This run uses the IHP SG13G2 PDK with a modified .lib file. The gates' delay, capacitance and power values were changed, so the results differ from those of the original IHP SG13G2. The other PDK files (.lef, .gds, wire RC) are unchanged.

[src/rtl/fib_pkg.sv]
// Shared types, default widths and the round-robin pick helper for the fib engine arbiter.
package fib_pkg;

  localparam int unsigned FIB_N1 = 8;
  localparam int unsigned FIB_N2 = 32;
  localparam int unsigned RR_MAX = 8;

  typedef enum logic [1:0] {
    IDLE  = 2'd0,
    ISSUE = 2'd1,
    WAIT  = 2'd2
  } arb_state_t;

  // Returns {found, idx}: first set bit of req scanning from ptr upward, modulo nreq.
  function automatic logic [3:0] rr_pick(input logic [7:0] req, input logic [2:0] ptr,
                                         input int unsigned nreq);
    logic       found;
    logic [2:0] idx;
    logic [2:0] cand;
    found = 1'b0;
    idx   = '0;
    for (int unsigned k = 0; k < RR_MAX; k++) begin
      cand = 3'((32'(ptr) + k) % nreq);
      if (!found && (k < nreq) && req[cand]) begin
        found = 1'b1;
        idx   = cand;
      end
    end
    return {found, idx};
  endfunction

endpackage

[src/rtl/rr_arb.sv]
// Combinational round-robin picker: grants the first requester at or after ptr.
module rr_arb
  import fib_pkg::*;
#(
  parameter  int unsigned NREQ = 4,
  localparam int unsigned IDW  = $clog2(NREQ)
) (
  input  logic [NREQ-1:0] req,
  input  logic [IDW-1:0]  ptr,
  output logic [NREQ-1:0] gnt_onehot,
  output logic [IDW-1:0]  gnt_idx,
  output logic            found
);

  logic [3:0] pick;

  always_comb begin
    pick       = rr_pick(8'(req), 3'(ptr), NREQ);
    found      = pick[3];
    gnt_idx    = IDW'(pick[2:0]);
    gnt_onehot = found ? (NREQ'(1) << gnt_idx) : '0;
  end

endmodule

[src/rtl/fib_arbiter.sv]
// Shares one Fibonacci engine among NREQ requesters with round-robin grants,
// one job in flight, and routes each result back to the requester that issued it.
module fib_arbiter
  import fib_pkg::*;
#(
  parameter  int unsigned NREQ = 4,
  parameter  int unsigned N1   = FIB_N1,
  parameter  int unsigned N2   = FIB_N2,
  localparam int unsigned IDW  = $clog2(NREQ)
) (
  input  logic             clk,
  input  logic             rst_n,
  input  logic [NREQ-1:0]    req_vld,
  input  logic [NREQ*N1-1:0] req_n,
  output logic [NREQ-1:0]    req_rdy,
  output logic [NREQ-1:0]    rsp_vld,
  output logic [N2-1:0]      rsp_data,
  input  logic [NREQ-1:0]    rsp_rdy,
  output logic             eng_vld_in,
  output logic [N1-1:0]    eng_fib_in,
  input  logic             eng_rdy_in,
  input  logic             eng_vld_out,
  input  logic [N2-1:0]    eng_fib_out,
  output logic             eng_rdy_out,
  output logic             busy,
  output logic [IDW-1:0]   owner
);

  arb_state_t     state_q;
  logic [IDW-1:0] rr_ptr_q;
  logic [IDW-1:0] owner_q;
  logic [N1-1:0]  n_lat_q;

  logic [NREQ-1:0] gnt_onehot;
  logic [IDW-1:0]  gnt_idx;
  logic            gnt_found;
  logic [N1-1:0]   req_n_arr [NREQ];

  for (genvar i = 0; i < NREQ; i++) begin : g_unpack
    assign req_n_arr[i] = req_n[i*N1 +: N1];
  end

  rr_arb #(
    .NREQ(NREQ)
  ) u_rr_arb (
    .req       (req_vld),
    .ptr       (rr_ptr_q),
    .gnt_onehot(gnt_onehot),
    .gnt_idx   (gnt_idx),
    .found     (gnt_found)
  );

  always_ff @(posedge clk) begin
    if (!rst_n) begin
      state_q  <= IDLE;
      rr_ptr_q <= '0;
      owner_q  <= '0;
      n_lat_q  <= '0;
    end else begin
      case (state_q)
        IDLE: begin
          // A found grant is always a handshake: req_rdy mirrors the grant in IDLE.
          if (gnt_found) begin
            n_lat_q <= req_n_arr[gnt_idx];
            owner_q <= gnt_idx;
            if (32'(gnt_idx) == NREQ - 1) begin
              rr_ptr_q <= '0;
            end else begin
              rr_ptr_q <= gnt_idx + IDW'(1);
            end
            state_q <= ISSUE;
          end
        end
        ISSUE: begin
          if (eng_rdy_in) begin
            state_q <= WAIT;
          end
        end
        WAIT: begin
          if (eng_vld_out && rsp_rdy[owner_q]) begin
            state_q <= IDLE;
          end
        end
        default: state_q <= IDLE;
      endcase
    end
  end

  // Result path is a straight pass-through so the requester sees it the same cycle.
  always_comb begin
    req_rdy     = '0;
    rsp_vld     = '0;
    rsp_data    = '0;
    eng_vld_in  = 1'b0;
    eng_fib_in  = '0;
    eng_rdy_out = 1'b0;
    case (state_q)
      IDLE: req_rdy = gnt_onehot;
      ISSUE: begin
        eng_vld_in = 1'b1;
        eng_fib_in = n_lat_q;
      end
      WAIT: begin
        rsp_vld     = eng_vld_out ? (NREQ'(1) << owner_q) : '0;
        rsp_data    = eng_fib_out;
        eng_rdy_out = rsp_rdy[owner_q];
      end
      default: ;
    endcase
  end

  assign busy  = (state_q != IDLE);
  assign owner = owner_q;

endmodule

[config.mk]
export PLATFORM = ihp-sg13g2
export DESIGN_NAME = fib_arbiter
export DESIGN_NICKNAME = d
export VERILOG_FILES = /design/src/rtl/fib_pkg.sv /design/src/rtl/rr_arb.sv /design/src/rtl/fib_arbiter.sv
export SDC_FILE = /design/constraint.sdc
export NUM_CORES = 1
export LEC_CHECK = 0
export BUFFER_PORTS_ARGS = -buffer_cell sg13g2_buf_2
export CAP_MARGIN = 10
export CORE_UTILIZATION = 42
export DETAILED_ROUTE_END_ITERATION = 8
export GPL_TIMING_DRIVEN = 0
export LIB_FILES = /design/modified/sg13g2_stdcell_typ_1p20V_25C.lib
export PLACE_DENSITY = 0.82
export SYNTH_ARGS = -nofsm -noshare
export SYNTH_HDL_FRONTEND = slang
export SYNTH_SLANG_ARGS = --single-unit
[constraint.sdc]
create_clock -name clk -period 1.5 [get_ports clk]
set_input_delay 0.075 -clock clk [delete_from_list [all_inputs] [get_ports clk]]
set_output_delay 0.075 -clock clk [all_outputs]
set_load 0.01 [all_outputs]
[ihp-sg13g2_excerpts/config.mk]
# Some lines of ihp-sg13g2/config.mk
# A value set with ?= is a default, which the design's own settings replace.
export DONT_USE_CELLS += \
sg13g2_lgcp_1 \
sg13g2_sighold \
sg13g2_slgcp_1 \
sg13g2_dfrbp_2
export MIN_ROUTING_LAYER    ?= Metal2
export MAX_ROUTING_LAYER    ?= Metal5
[ihp-sg13g2_excerpts/tech.lef]
# Some lines of ihp-sg13g2/lef/sg13g2_tech.lef
LAYER Metal1
  TYPE ROUTING ;
  DIRECTION HORIZONTAL ;
  PITCH 0.42 ;
  WIDTH 0.16 ;
END Metal1
LAYER Metal2
  TYPE ROUTING ;
  DIRECTION VERTICAL ;
  PITCH 0.48 ;
  WIDTH 0.20 ;
END Metal2
LAYER Metal3
  TYPE ROUTING ;
  DIRECTION HORIZONTAL ;
  PITCH 0.42 ;
  WIDTH 0.20 ;
END Metal3
LAYER Metal4
  TYPE ROUTING ;
  DIRECTION VERTICAL ;
  PITCH 0.48 ;
  WIDTH 0.20 ;
END Metal4
LAYER Metal5
  TYPE ROUTING ;
  DIRECTION HORIZONTAL ;
  PITCH 0.42 ;
  WIDTH 0.20 ;
END Metal5
# Some lines of ihp-sg13g2/lef/sg13g2_stdcell.lef
SITE CoreSite
  CLASS CORE ;
  SIZE 0.48 BY 3.78 ;
END CoreSite
[ihp-sg13g2_excerpts/setRC.tcl]
# Some lines of ihp-sg13g2/setRC.tcl
# Resistance in kohm and capacitance in pF, per um of wire. Final timing uses extracted values instead.
set_layer_rc -layer Metal2 -resistance 2.53519E-03 -capacitance 1.69121E-04
set_layer_rc -layer Metal3 -resistance 1.54329E-03 -capacitance 1.82832E-04
set_layer_rc -layer Metal4 -resistance 6.31424E-04 -capacitance 1.66454E-04
set_layer_rc -layer Metal5 -resistance 6.84051E-04 -capacitance 8.57431E-05
set_wire_rc -signal -resistance 2.07259E-03 -capacitance 1.73072E-04
set_wire_rc -clock -resistance 2.48603E-03 -capacitance 1.44812E-04
[ihp-sg13g2_excerpts/modified/cells.lib]
/* modified .lib: these are not the original PDK's values */
/* An excerpt, not the whole library; the values are the modified ones that the flow read. It holds,
   for a selection of cell families, the type with the most total area after synthesis. It also
   covers part of the worst setup path after synthesis. Delay tables are given for some arcs of that
   path, cut to the rows and columns near its slews and loads. Of an arc's conditions, only those
   that set its delay on the path are kept. Further tables are examples, with their first few index
   points only. Everything else is left out. */
/* /design/modified/sg13g2_stdcell_typ_1p20V_25C.lib (modified) */
library (sg13g2_stdcell_typ_1p20V_25C) {
  delay_model : table_lookup;
  capacitive_load_unit (1,pf);
  leakage_power_unit : "1pW";
  time_unit : "1ns";
  voltage_unit : "1V";
  input_threshold_pct_fall : 50;
  input_threshold_pct_rise : 50;
  nom_voltage : 1.2;
  output_threshold_pct_fall : 50;
  output_threshold_pct_rise : 50;
  slew_lower_threshold_pct_fall : 20;
  slew_lower_threshold_pct_rise : 20;
  slew_upper_threshold_pct_fall : 80;
  slew_upper_threshold_pct_rise : 80;
  power_lut_template (POWER_7x7ds1) {
    variable_1 : input_transition_time;
    variable_2 : total_output_net_capacitance;
  }
  lu_table_template (TIMING_DELAY_7x7ds1) {
    variable_1 : input_net_transition;
    variable_2 : total_output_net_capacitance;
  }
  power_lut_template (passive_POWER_7x1ds1) {
    variable_1 : input_transition_time;
  }
  cell (sg13g2_a221oi_1) {
    area : 14.5152;
    cell_leakage_power : 72.6138;
    pin (Y) {
      direction : "output";
      function : "!((A1*A2)+(B1*B2)+C1)";
      timing () {
        related_pin : "B2";
        timing_sense : negative_unate;
        timing_type : combinational;
        when : "(A1 * !A2 * B1 * !C1)";
        cell_rise (TIMING_DELAY_7x7ds1) {
          index_1 ("0.0186, 0.0966");
          index_2 ("0.001, 0.0234, 0.039");
          values ( \
            "0.142757, 0.408177, 0.590723", \
            "0.181235, 0.448995, 0.631984" \
          );
        }
      }
    }
    pin (A1) {
      direction : "input";
      capacitance : 0.00293688;
    }
    pin (A2) {
      direction : "input";
      capacitance : 0.00297245;
    }
    pin (B1) {
      direction : "input";
      capacitance : 0.00289528;
    }
    pin (B2) {
      direction : "input";
      capacitance : 0.00299038;
    }
    pin (C1) {
      direction : "input";
      capacitance : 0.00282734;
    }
  }
  cell (sg13g2_and2_1) {
    area : 9.072;
    cell_leakage_power : 107.336;
    pin (X) {
      direction : "output";
      function : "(A*B)";
      timing () {
        related_pin : "A";
        timing_sense : positive_unate;
        timing_type : combinational;
        cell_rise (TIMING_DELAY_7x7ds1) {
          index_1 ("0.0186, 0.0966");
          index_2 ("0.001, 0.0234");
          values ( \
            "0.0709383, 0.144538", \
            "0.105381, 0.180022" \
          );
        }
      }
      internal_power () {
        related_pin : "B";
        rise_power (POWER_7x7ds1) {
          index_1 ("0.0186, 0.0966, 0.174");
          index_2 ("0.001, 0.0234, 0.039");
          values ( \
            "0.00834359, 0.00877333, 0.00877584", \
            "0.00808036, 0.00846505, 0.00856791", \
            "0.00803241, 0.00835308, 0.00839019" \
          );
        }
      }
    }
    pin (A) {
      direction : "input";
      capacitance : 0.00358501;
    }
    pin (B) {
      direction : "input";
      capacitance : 0.00357593;
    }
  }
  cell (sg13g2_buf_1) {
    area : 7.2576;
    cell_leakage_power : 68.3965;
    pin (X) {
      direction : "output";
      function : "A";
    }
    pin (A) {
      direction : "input";
      capacitance : 0.00219549;
    }
  }
  cell (sg13g2_buf_2) {
    area : 9.072;
    pin (X) {
      direction : "output";
      function : "A";
      timing () {
        related_pin : "A";
        timing_sense : positive_unate;
        timing_type : combinational;
        cell_rise (TIMING_DELAY_7x7ds1) {
          index_1 ("0.174, 0.3294");
          index_2 ("0.001, 0.0468, 0.078");
          values ( \
            "0.0859451, 0.139013, 0.170975", \
            "0.111538, 0.167693, 0.199135" \
          );
        }
      }
    }
    pin (A) {
      direction : "input";
      capacitance : 0.00254068;
    }
  }
  cell (sg13g2_dfrbpq_1) {
    area : 48.9888;
    cell_leakage_power : 336.941;
    pin (Q) {
      direction : "output";
      function : "IQ";
      timing () {
        related_pin : "CLK";
        timing_sense : non_unate;
        timing_type : rising_edge;
        cell_rise (TIMING_DELAY_7x7ds1) {
          index_1 ("0.0186, 0.0966, 0.174");
          index_2 ("0.0234, 0.039");
          values ( \
            "0.221556, 0.264872", \
            "0.259702, 0.303134", \
            "0.28525, 0.328671" \
          );
        }
      }
    }
    pin (CLK) {
      direction : "input";
      capacitance : 0.00276968;
      internal_power () {
        rise_power (passive_POWER_7x1ds1) {
          index_1 ("0.0186, 0.0966");
          values ( \
            "0.0111573, 0.0107671" \
          );
        }
      }
    }
    pin (D) {
      direction : "input";
      capacitance : 0.00141962;
    }
    pin (RESET_B) {
      direction : "input";
      capacitance : 0.00508666;
    }
    ff (IQ,IQN) {
      clear : "RESET_B'";
      clocked_on : "CLK";
      next_state : "D";
    }
  }
  cell (sg13g2_inv_1) {
    area : 5.4432;
    cell_leakage_power : 28.3514;
    pin (Y) {
      direction : "output";
      function : "!(A)";
      timing () {
        related_pin : "A";
        timing_sense : negative_unate;
        timing_type : combinational;
        cell_fall (TIMING_DELAY_7x7ds1) {
          index_1 ("0.0966, 0.174");
          index_2 ("0.001, 0.0234, 0.039");
          values ( \
            "0.0503989, 0.14967, 0.197462", \
            "0.0640166, 0.192907, 0.249138" \
          );
        }
      }
    }
    pin (A) {
      direction : "input";
      capacitance : 0.00332624;
    }
  }
  cell (sg13g2_mux4_1) {
    area : 38.1024;
    cell_leakage_power : 232.488;
    pin (X) {
      direction : "output";
      function : "(A0*(!S0*!S1))+(A1*(S0*!S1))+(A2*(!S0*S1))+(A3*(S0*S1))";
      timing () {
        related_pin : "A0";
        timing_sense : positive_unate;
        timing_type : combinational;
        cell_rise (TIMING_DELAY_7x7ds1) {
          index_1 ("0.0186, 0.0966");
          index_2 ("0.001, 0.0234");
          values ( \
            "0.116869, 0.184599", \
            "0.144879, 0.212724" \
          );
        }
      }
    }
    pin (A0) {
      direction : "input";
      capacitance : 0.00386754;
    }
    pin (A1) {
      direction : "input";
      capacitance : 0.00383604;
    }
    pin (A2) {
      direction : "input";
      capacitance : 0.00386566;
    }
    pin (A3) {
      direction : "input";
      capacitance : 0.00395151;
    }
    pin (S0) {
      direction : "input";
      capacitance : 0.0114658;
    }
    pin (S1) {
      direction : "input";
      capacitance : 0.00697509;
    }
  }
  cell (sg13g2_nand3_1) {
    area : 9.072;
    cell_leakage_power : 55.7983;
    pin (Y) {
      direction : "output";
      function : "!(A*B*C)";
      internal_power () {
        related_pin : "C";
        rise_power (POWER_7x7ds1) {
          index_1 ("0.0186, 0.0966");
          index_2 ("0.001, 0.0234, 0.039");
          values ( \
            "0.00298031, 0.00299542, 0.00294522", \
            "0.00271127, 0.00286021, 0.00285286" \
          );
        }
      }
    }
    pin (A) {
      direction : "input";
      capacitance : 0.00279338;
    }
    pin (B) {
      direction : "input";
      capacitance : 0.00291921;
    }
    pin (C) {
      direction : "input";
      capacitance : 0.00288979;
    }
  }
  cell (sg13g2_nand3b_1) {
    area : 12.7008;
    pin (Y) {
      direction : "output";
      function : "!(!A_N*B*C)";
      timing () {
        related_pin : "A_N";
        timing_sense : positive_unate;
        timing_type : combinational;
        cell_rise (TIMING_DELAY_7x7ds1) {
          index_1 ("0.0966, 0.174");
          index_2 ("0.001, 0.0234");
          values ( \
            "0.0795123, 0.138215", \
            "0.0986247, 0.157725" \
          );
        }
      }
    }
    pin (A_N) {
      direction : "input";
      capacitance : 0.00215588;
    }
    pin (B) {
      direction : "input";
      capacitance : 0.0028839;
    }
    pin (C) {
      direction : "input";
      capacitance : 0.00290014;
    }
  }
  cell (sg13g2_nor2b_1) {
    area : 9.072;
    cell_leakage_power : 62.5238;
    pin (Y) {
      direction : "output";
      function : "!(A+!B_N)";
      timing () {
        related_pin : "A";
        timing_sense : negative_unate;
        timing_type : combinational;
        cell_rise (TIMING_DELAY_7x7ds1) {
          index_1 ("0.0186, 0.0966, 0.174");
          index_2 ("0.001, 0.0234, 0.039");
          values ( \
            "0.0402671, 0.19162, 0.294412", \
            "0.0664097, 0.23183, 0.334753", \
            "0.0805026, 0.269954, 0.3745" \
          );
        }
      }
    }
    pin (A) {
      direction : "input";
      capacitance : 0.00406364;
    }
    pin (B_N) {
      direction : "input";
      capacitance : 0.00314964;
    }
  }
  cell (sg13g2_o21ai_1) {
    area : 9.072;
    cell_leakage_power : 63.32;
    pin (Y) {
      direction : "output";
      function : "!((A1+A2)*B1)";
      timing () {
        related_pin : "A2";
        timing_sense : negative_unate;
        timing_type : combinational;
        cell_fall (TIMING_DELAY_7x7ds1) {
          index_1 ("0.0186, 0.0966");
          index_2 ("0.001, 0.0234, 0.039");
          values ( \
            "0.0275257, 0.0935711, 0.138502", \
            "0.0437959, 0.118119, 0.16363" \
          );
        }
      }
    }
    pin (A1) {
      direction : "input";
      capacitance : 0.00418072;
    }
    pin (A2) {
      direction : "input";
      capacitance : 0.00414234;
    }
    pin (B1) {
      direction : "input";
      capacitance : 0.00397994;
    }
  }
  cell (sg13g2_or4_1) {
    area : 14.5152;
    cell_leakage_power : 55.849;
    pin (X) {
      direction : "output";
      function : "(A+B+C+D)";
      timing () {
        related_pin : "A";
        timing_sense : positive_unate;
        timing_type : combinational;
        cell_rise (TIMING_DELAY_7x7ds1) {
          index_1 ("0.0186, 0.0966, 0.174");
          index_2 ("0.001, 0.0234, 0.039");
          values ( \
            "0.0466095, 0.0946618, 0.125149", \
            "0.0763347, 0.124281, 0.154779", \
            "0.0968753, 0.145674, 0.176061" \
          );
        }
      }
    }
    pin (A) {
      direction : "input";
      capacitance : 0.0034936;
    }
    pin (B) {
      direction : "input";
      capacitance : 0.00337115;
    }
    pin (C) {
      direction : "input";
      capacitance : 0.00332693;
    }
    pin (D) {
      direction : "input";
      capacitance : 0.00321609;
    }
  }
  cell (sg13g2_tiehi) {
    area : 7.2576;
    cell_leakage_power : 39.4849;
    pin (L_HI) {
      direction : "output";
      function : "1";
    }
  }
  cell (sg13g2_xnor2_1) {
    area : 14.5152;
    cell_leakage_power : 140.232;
    pin (Y) {
      direction : "output";
      function : "!(A^B)";
      timing () {
        related_pin : "A";
        timing_sense : non_unate;
        timing_type : combinational;
        cell_rise (TIMING_DELAY_7x7ds1) {
          index_1 ("0.0186, 0.0966");
          index_2 ("0.001, 0.0234, 0.039");
          values ( \
            "0.0446048, 0.15286, 0.226605", \
            "0.067189, 0.179238, 0.253281" \
          );
        }
      }
    }
    pin (A) {
      direction : "input";
      capacitance : 0.00837647;
    }
    pin (B) {
      direction : "input";
      capacitance : 0.00758158;
    }
  }
}
The following results are with the modified .lib, not the original.
== After elaboration in Yosys (flattened, before gate mapping) ==
Cells that the tools add are included.

* Flip-flop bits (word level): 14
* Bits of input ports: 76
* Output and inout port bits: 53
* Word-level logic and storage cells: 68

* $add $sub $neg: 4
* Order comparisons: 6
* Eq/ne operators: 6
* Shift-type cells: 2
* Mux-type cells: 34
* Bitwise operators: 1
* Reductions and logical operators: 11

{| class="wikitable"
|+ Operators by type and width
! kind !! number
|-
| two-way mux 32 bit || 1
|-
| two-way mux 8 bit || 3
|-
| binary-select mux 8 bit (select 2 bit) || 1
|-
| less-than comparator 2 x 4 -> 1 bit, second input constant || 4
|-
| two-way mux 2 bit || 8
|-
| two-way mux 4 bit || 4
|-
| two-way mux 1 bit || 11
|-
| binary-select mux 1 bit (select 2 bit) || 5
|-
| << shifter 1 x 2 -> 4 bit, first input constant || 2
|-
| inequality test 2 bit, second input constant || 3
|-
| case mux 2 bit (3 select lines) || 1
|-
| adder 2 x 1 -> 2 bit, second input constant || 2
|-
| adder 2 bit, second input constant || 2
|-
| equality test 2 bit, second input constant || 2
|-
| logical AND 1 bit || 4
|-
| >= comparator 3 bit, second input constant || 1
|-
| logical NOT 1 bit || 3
|-
| less-than comparator 2 x 3 -> 1 bit, second input constant || 1
|-
| NOT 2 -> 3 bit || 1
|-
| AND reduction 3 bit || 1
|-
| equality test 2 x 1 -> 1 bit, second input constant || 1
|-
| logical NOT 2 bit || 1
|-
| AND reduction 2 bit || 1
|-
| nonzero test 2 bit || 1
|}

== Logic depth before layout (Yosys ltp) ==
* Depth in word-level cells: 16
* Gate-level depth with buffers: 8
* Depth with buffers taken out: 5

== Hierarchy ==
From an unflattened synthesis, not the netlist that was laid out.

* Cell total of the unflattened synthesis: 169
* Area, all modules: 2,438.6 sq um

{| class="wikitable"
|+ By module, submodules not included
! module !! times used !! cells each !! area each (sq um) !! sequential area each (sq um)
|-
| fib_arbiter || 1 || 136 || 2,070.2 || 685.8
|-
| rr_arb || 1 || 33 || 368.3 || 0.0
|}

== Least setup slack after synthesis ==
Ideal clock, no wire load.

* Path kind: flip-flop to flip-flop
* From: register rr_ptr_q[0]
* To: register n_lat_q[0]
* Setup time: 119 ps
* Arrival time: 989 ps
* Data required time: 1,381 ps
* Slack: 392 ps
* Stages on the path, launching flop included: 7
* Path buffers: 1
* Clock period less this slack: 1,108 ps
* Path through: dfrbpq_1 > inv_1 > a221oi_1 > buf_2 > o21ai_1 > a221oi_1 > nand3b_1

* Longest elaborated chain between the ends: 16
* Elaborated cells on any way between the ends: 30
* Classes of those cells: 3 x add/sub; 19 x mux; 1 x bitwise; 7 x reduce/logical

{| class="wikitable"
|+ RTL lines
! what !! RTL line !! source
|-
| from (decl) || fib_arbiter.sv:30 || <nowiki>logic [IDW-1:0] rr_ptr_q;</nowiki>
|-
| from (signal assigned) || fib_arbiter.sv:69 || <nowiki>rr_ptr_q <= gnt_idx + IDW'(1);</nowiki>
|-
| branches (longest 16 deep; another with adder 2 x 1 -> 2 bit) || n/a ||
|-
| to (signal assigned) || fib_arbiter.sv:64 || <nowiki>n_lat_q <= req_n_arr[gnt_idx];</nowiki>
|-
| to (decl) || fib_arbiter.sv:32 || <nowiki>logic [N1-1:0] n_lat_q;</nowiki>
|}

Several ways; the timed one is not identified. The select of a mux whose other input is x is not followed.
A chain may end at the register's enable or synchronous reset.

== Worst setup path in the final report ==
* From: register rr_ptr_q[0]
* To: register n_lat_q[5]

The elaborated chain is that of the path after synthesis.

== Cells and area after synthesis, for the excerpt's cell types ==
{| class="wikitable"
|+ Cells by type
! cell type !! number !! area (sq um)
|-
| dfrbpq_1 || 14 || 685.8
|-
| and2_1 || 44 || 399.2
|-
| nand3_1 || 18 || 163.3
|-
| o21ai_1 || 18 || 163.3
|-
| a221oi_1 || 11 || 159.7
|-
| nand3b_1 || 8 || 101.6
|-
| inv_1 || 17 || 92.5
|-
| buf_1 || 12 || 87.1
|-
| nor2b_1 || 9 || 81.6
|-
| buf_2 || 5 || 45.4
|-
| mux4_1 || 1 || 38.1
|-
| or4_1 || 1 || 14.5
|-
| xnor2_1 || 1 || 14.5
|-
| tiehi || 1 || 7.3
|-
| other types (12) || 48 || 486.1
|-
| all cells || 208 || 2,540.0
|}

== Worst setup path after synthesis, arc by arc ==
Ideal clock, no wire load.

* Path kind: flip-flop to flip-flop
* Launch clock arrival: 0.0000 ns

{| class="wikitable"
|+ Arc by arc
! cell type !! timing arc !! transitions !! input transition (ns) !! fanout !! load capacitance (pF) !! arc delay (ns)
|-
| dfrbpq_1 || CLK -> Q || rise -> rise || 0.0000 || 7 || 0.0234 || 0.2126
|-
| inv_1 || A -> Y || rise -> fall || 0.1032 || 1 || 0.0030 || 0.0605
|-
| a221oi_1 || A1 -> Y || fall -> rise || 0.0402 || 2 || 0.0106 || 0.2669
|-
| buf_2 || A -> X || rise -> rise || 0.2655 || 10 || 0.0431 || 0.1515
|-
| o21ai_1 || A2 -> Y || rise -> fall || 0.0734 || 1 || 0.0029 || 0.0451
|-
| a221oi_1 || B2 -> Y || fall -> rise || 0.0300 || 1 || 0.0022 || 0.1624
|-
| nand3b_1 || A_N -> Y || rise -> rise || 0.1351 || 1 || 0.0014 || 0.0901
|}

* Arrival time: 0.9891 ns
* Data required time: 1.3810 ns
* Slack: 0.3920 ns

The following results are with the modified .lib, not the original.
==> qor.csv <==
stage;metric;value;unit
clock_tree;number of gates resized after CTS;0;
clock_tree;Setup Fix Bufs, Post-CTS;0;
placed_design;IO Port Bufs;128;
floorplanning;Die Wd;113;µm
global_routing;grt ovf;0;
min_path;hold_sp;rst_n;
clock_tree;Skew-Pair Late Insertion Delay;0.12;ns
critical_path;Worst path max stage delay;0.26;ns
detailed_routing;Metal3 Wirelength;4.28;mm
timing;max-slew violation count;0;
floorplanning;full die area;12700;µm²
critical_path;WS Path Type;register to register;
placed_design;Post-Place Cell Area;3900;µm²
job;Max Cap Viol;0;
detailed_routing;vias;1899;
critical_path;CP bufs+invs;3;
timing;Fin Hold WS;0.130;ns
finish;Area growth syn-to-layout;55.7;%
min_path;WHS Path Cells;3;
floorplanning;boundary pin count;129;
logic_synthesis;syn_area_per_cell;12.2;µm²
timing;# setup viols final;0;
timing;sum of negative setup slack;0;ns
detailed_routing;DR vias/cell;5.16;
floorplanning;Die Ht;113;µm
timing;final hold viol count;0;
placed_design;RD Place Congestion;0.552;
pwr;Final Total Pwr;1.30;mW
run_status;outcome;complete, no violations;
logic_synthesis;Post-Synthesis Cells;208;
critical_path;WP data arrival;1.33;ns
timing;Tightest Pin Transition;0.343;ns
critical_path;critical path endpoint category;register;
timing;max-fanout violation count;0;
global_routing;GRT Total Usage;8.78;%
global_routing;vias in the first global route;1890;
logic_synthesis;register area share after synthesis;27.0;%
critical_path;CP delay by family, top;compound AO/OA/AOI/OAI gates;
finish;nets;446;
pwr;Worst VDD drop;4.15;mV
logic_synthesis;FF+latch count, synth;14;
floorplanning;n_taps;0;
timing;relative slew slack;86.3;%
detailed_routing;Metal2 WL;3.86;mm
detailed_routing;DR iter-0 viols;126;
min_path;HP Class;input port to register;
min_path;Worst Hold Path EP;state_q[0];
global_routing;initial antenna violation count;0;
finish;design area;3960;µm²
finish;Antenna Diode Count;0;
critical_path;worst r2r path cells;8;
timing;Tmin final;1.32;ns
finish;share of cells above drive strength 1;37.8;%
critical_path;R2R Path End;n_lat_q[5];
timing;final period utilization;88.0;%
global_routing;first-pass GRT wire length;12.4;mm
logic_synthesis;post-synthesis cell type with the largest combined area;dfrbpq_1;
critical_path;Slowest cell on crit path;dfrbpq_1;
floorplanning;Core Footprint;5840;µm²
detailed_routing;wire per inst;22.8;µm
clock_tree;clock sink count;14;
clock_tree;clk buf depth;2;
pwr;Leak;90.5;nW
detailed_routing;DR pass1 iterations;4;
detailed_routing;WL final;8.39;mm
clock_tree;Reg clk slew, reported paths;0.03;ns
global_routing;largest net degree at the start of global routing;9;
clock_tree;htree depth;1;
pwr;Pwr per Cell Area;328;nW/µm²
critical_path;Reg2Reg Setup Slack;0.18;ns
clock_tree;clock tree root buffer cell;buf_4;
critical_path;worst flop-to-flop path startpoint;rr_ptr_q[0];
logic_synthesis;Area contributors post-synth;dfrbpq_1, and2_1, nand3_1;
placed_design;post-DP HPWL;7.48;mm
critical_path;Critical Path Start Type;register;
clock_tree;CTS Buf Count;3;
placed_design;worst slack at placement;0.136;ns
clock_tree;hold_buf cts;0;
clock_tree;CTS tree;done;
detailed_routing;DR DRC count;0;
floorplanning;row count;20;
detailed_routing;Final ANT Viol Nets;0;
critical_path;largest fanout on the critical path;8;
logic_synthesis;count of cell types in the netlist;26;
critical_path;CP required;1.51;ns
critical_path;worst-path cell chain;nor2b_1, a221oi_1, buf_2, buf_2, buf_1, nand3_1, a221oi_1, nand3b_1;
timing;Max Fclk;0.758;GHz
detailed_routing;wire length on Metal4;251;µm
logic_synthesis;synth warn;1;
timing;unrepaired setup endpoints after global routing;false;
logic_synthesis;post-synthesis cell area;2540;µm²
timing;final setup margin;0.180;ns
logic_synthesis;Yosys top cell area share;27.0;%
timing;clk_skew;0.00144;ns
floorplanning;Initial Utilization;43.5;%
-- area by class of cell --
cell class              count  area, µm²
fillers                   339       1890
multi-input cells         158       1600
repair buffers            144       1280
flip-flops and latches     14        686
plain buffers              18        156
tie cells                  14        102
inverters                  17       92.5
clock buffers               3       43.5
-- per-layer routing --
layer,vias to the layer above,share of wire [%],global-route usage (%)
Metal4,0,3.0,0
Metal5,-,0,0
Metal3,46,51,14.5
Metal1,1041,-,-
Metal2,812,46,21.5
-- registers in the layout (all words and copies together), names as in the netlist --
| register | cells |
|---|---|
| n_lat_q | 8 |
| owner | 2 |
| rr_ptr_q | 2 |
| state_q | 2 |
-- cells by family (layout without fill, tap and decap cells) --
family / count (synthesis) / in the layout / share of synthesized area (%)
buf+inv: 35 / 182 / 9.79
simple gates: 110 / 110 / 41.7
other cells: 1 / 14 / 0.286
flops: 14 / 14 / 27.0
compound gates: 46 / 46 / 19.1
mux: 1 / 1 / 1.50
xor+xnor: 1 / 1 / 0.571
-- per-stage QoR --
stage	std cells	util, %
global placement	349	65.0
finish	368	67.7
CTS	367	67.6
floorplan	221	-
detailed placement	364	66.8
global route	368	67.7
-- cell usage in the layout (no fill, tap or decap), drive strengths merged --
cell,count
nand2,7
a21oi,12
a221oi,11
or4,1
or3,1
nand3,18
and3,8
nor4,2
nand3b,8
nand2b,4
buf,165
inv,17
a22oi,5
and2,44
mux4,1
nor2b,9
nor2,2
tiehi,14
o21ai,18
xnor2,1
dfrbpq,14
nor3,6
-- synth_stat cells (all sizes together) --
cell type	number
or4	1
xnor2	1
nor3	6
nand3b	8
a21oi	12
dfrbpq	14
and2	44
nor4	2
a22oi	5
nor2	2
tiehi	1
or3	1
nand3	18
inv	17
nand2b	4
nand2	7
o21ai	18
mux4	1
a221oi	11
buf	18
nor2b	9
and3	8
-- worst max path at each step --
stage	to	depth (start not counted)	slack (ns)	startpoint
after floorplan	n_lat_q[0]	6	0.39	rr_ptr_q[0]
after global placement	n_lat_q[0]	6	0.27	rr_ptr_q[0]
after detailed placement	n_lat_q[0]	7	0.14	rr_ptr_q[0]
after CTS	n_lat_q[0]	7	0.12	rr_ptr_q[0]
after global routing	n_lat_q[5]	8	0.03	rr_ptr_q[0]
final	n_lat_q[5]	8	0.18	rr_ptr_q[0]
-- power by group --
part | internal, mW | total (mW) | switching [mW]
clock network | 0.0849 | 0.156 | 0.0706
registers | 0.591 | 0.620 | 0.0297
logic | 0.262 | 0.522 | 0.260
-- tightest hold or removal path, cell delays in order --
cell     delay, ns
buf_2         0.06
inv_1         0.04
a21oi_1       0.04
Note: power is estimated with default switching activity, not from simulation.
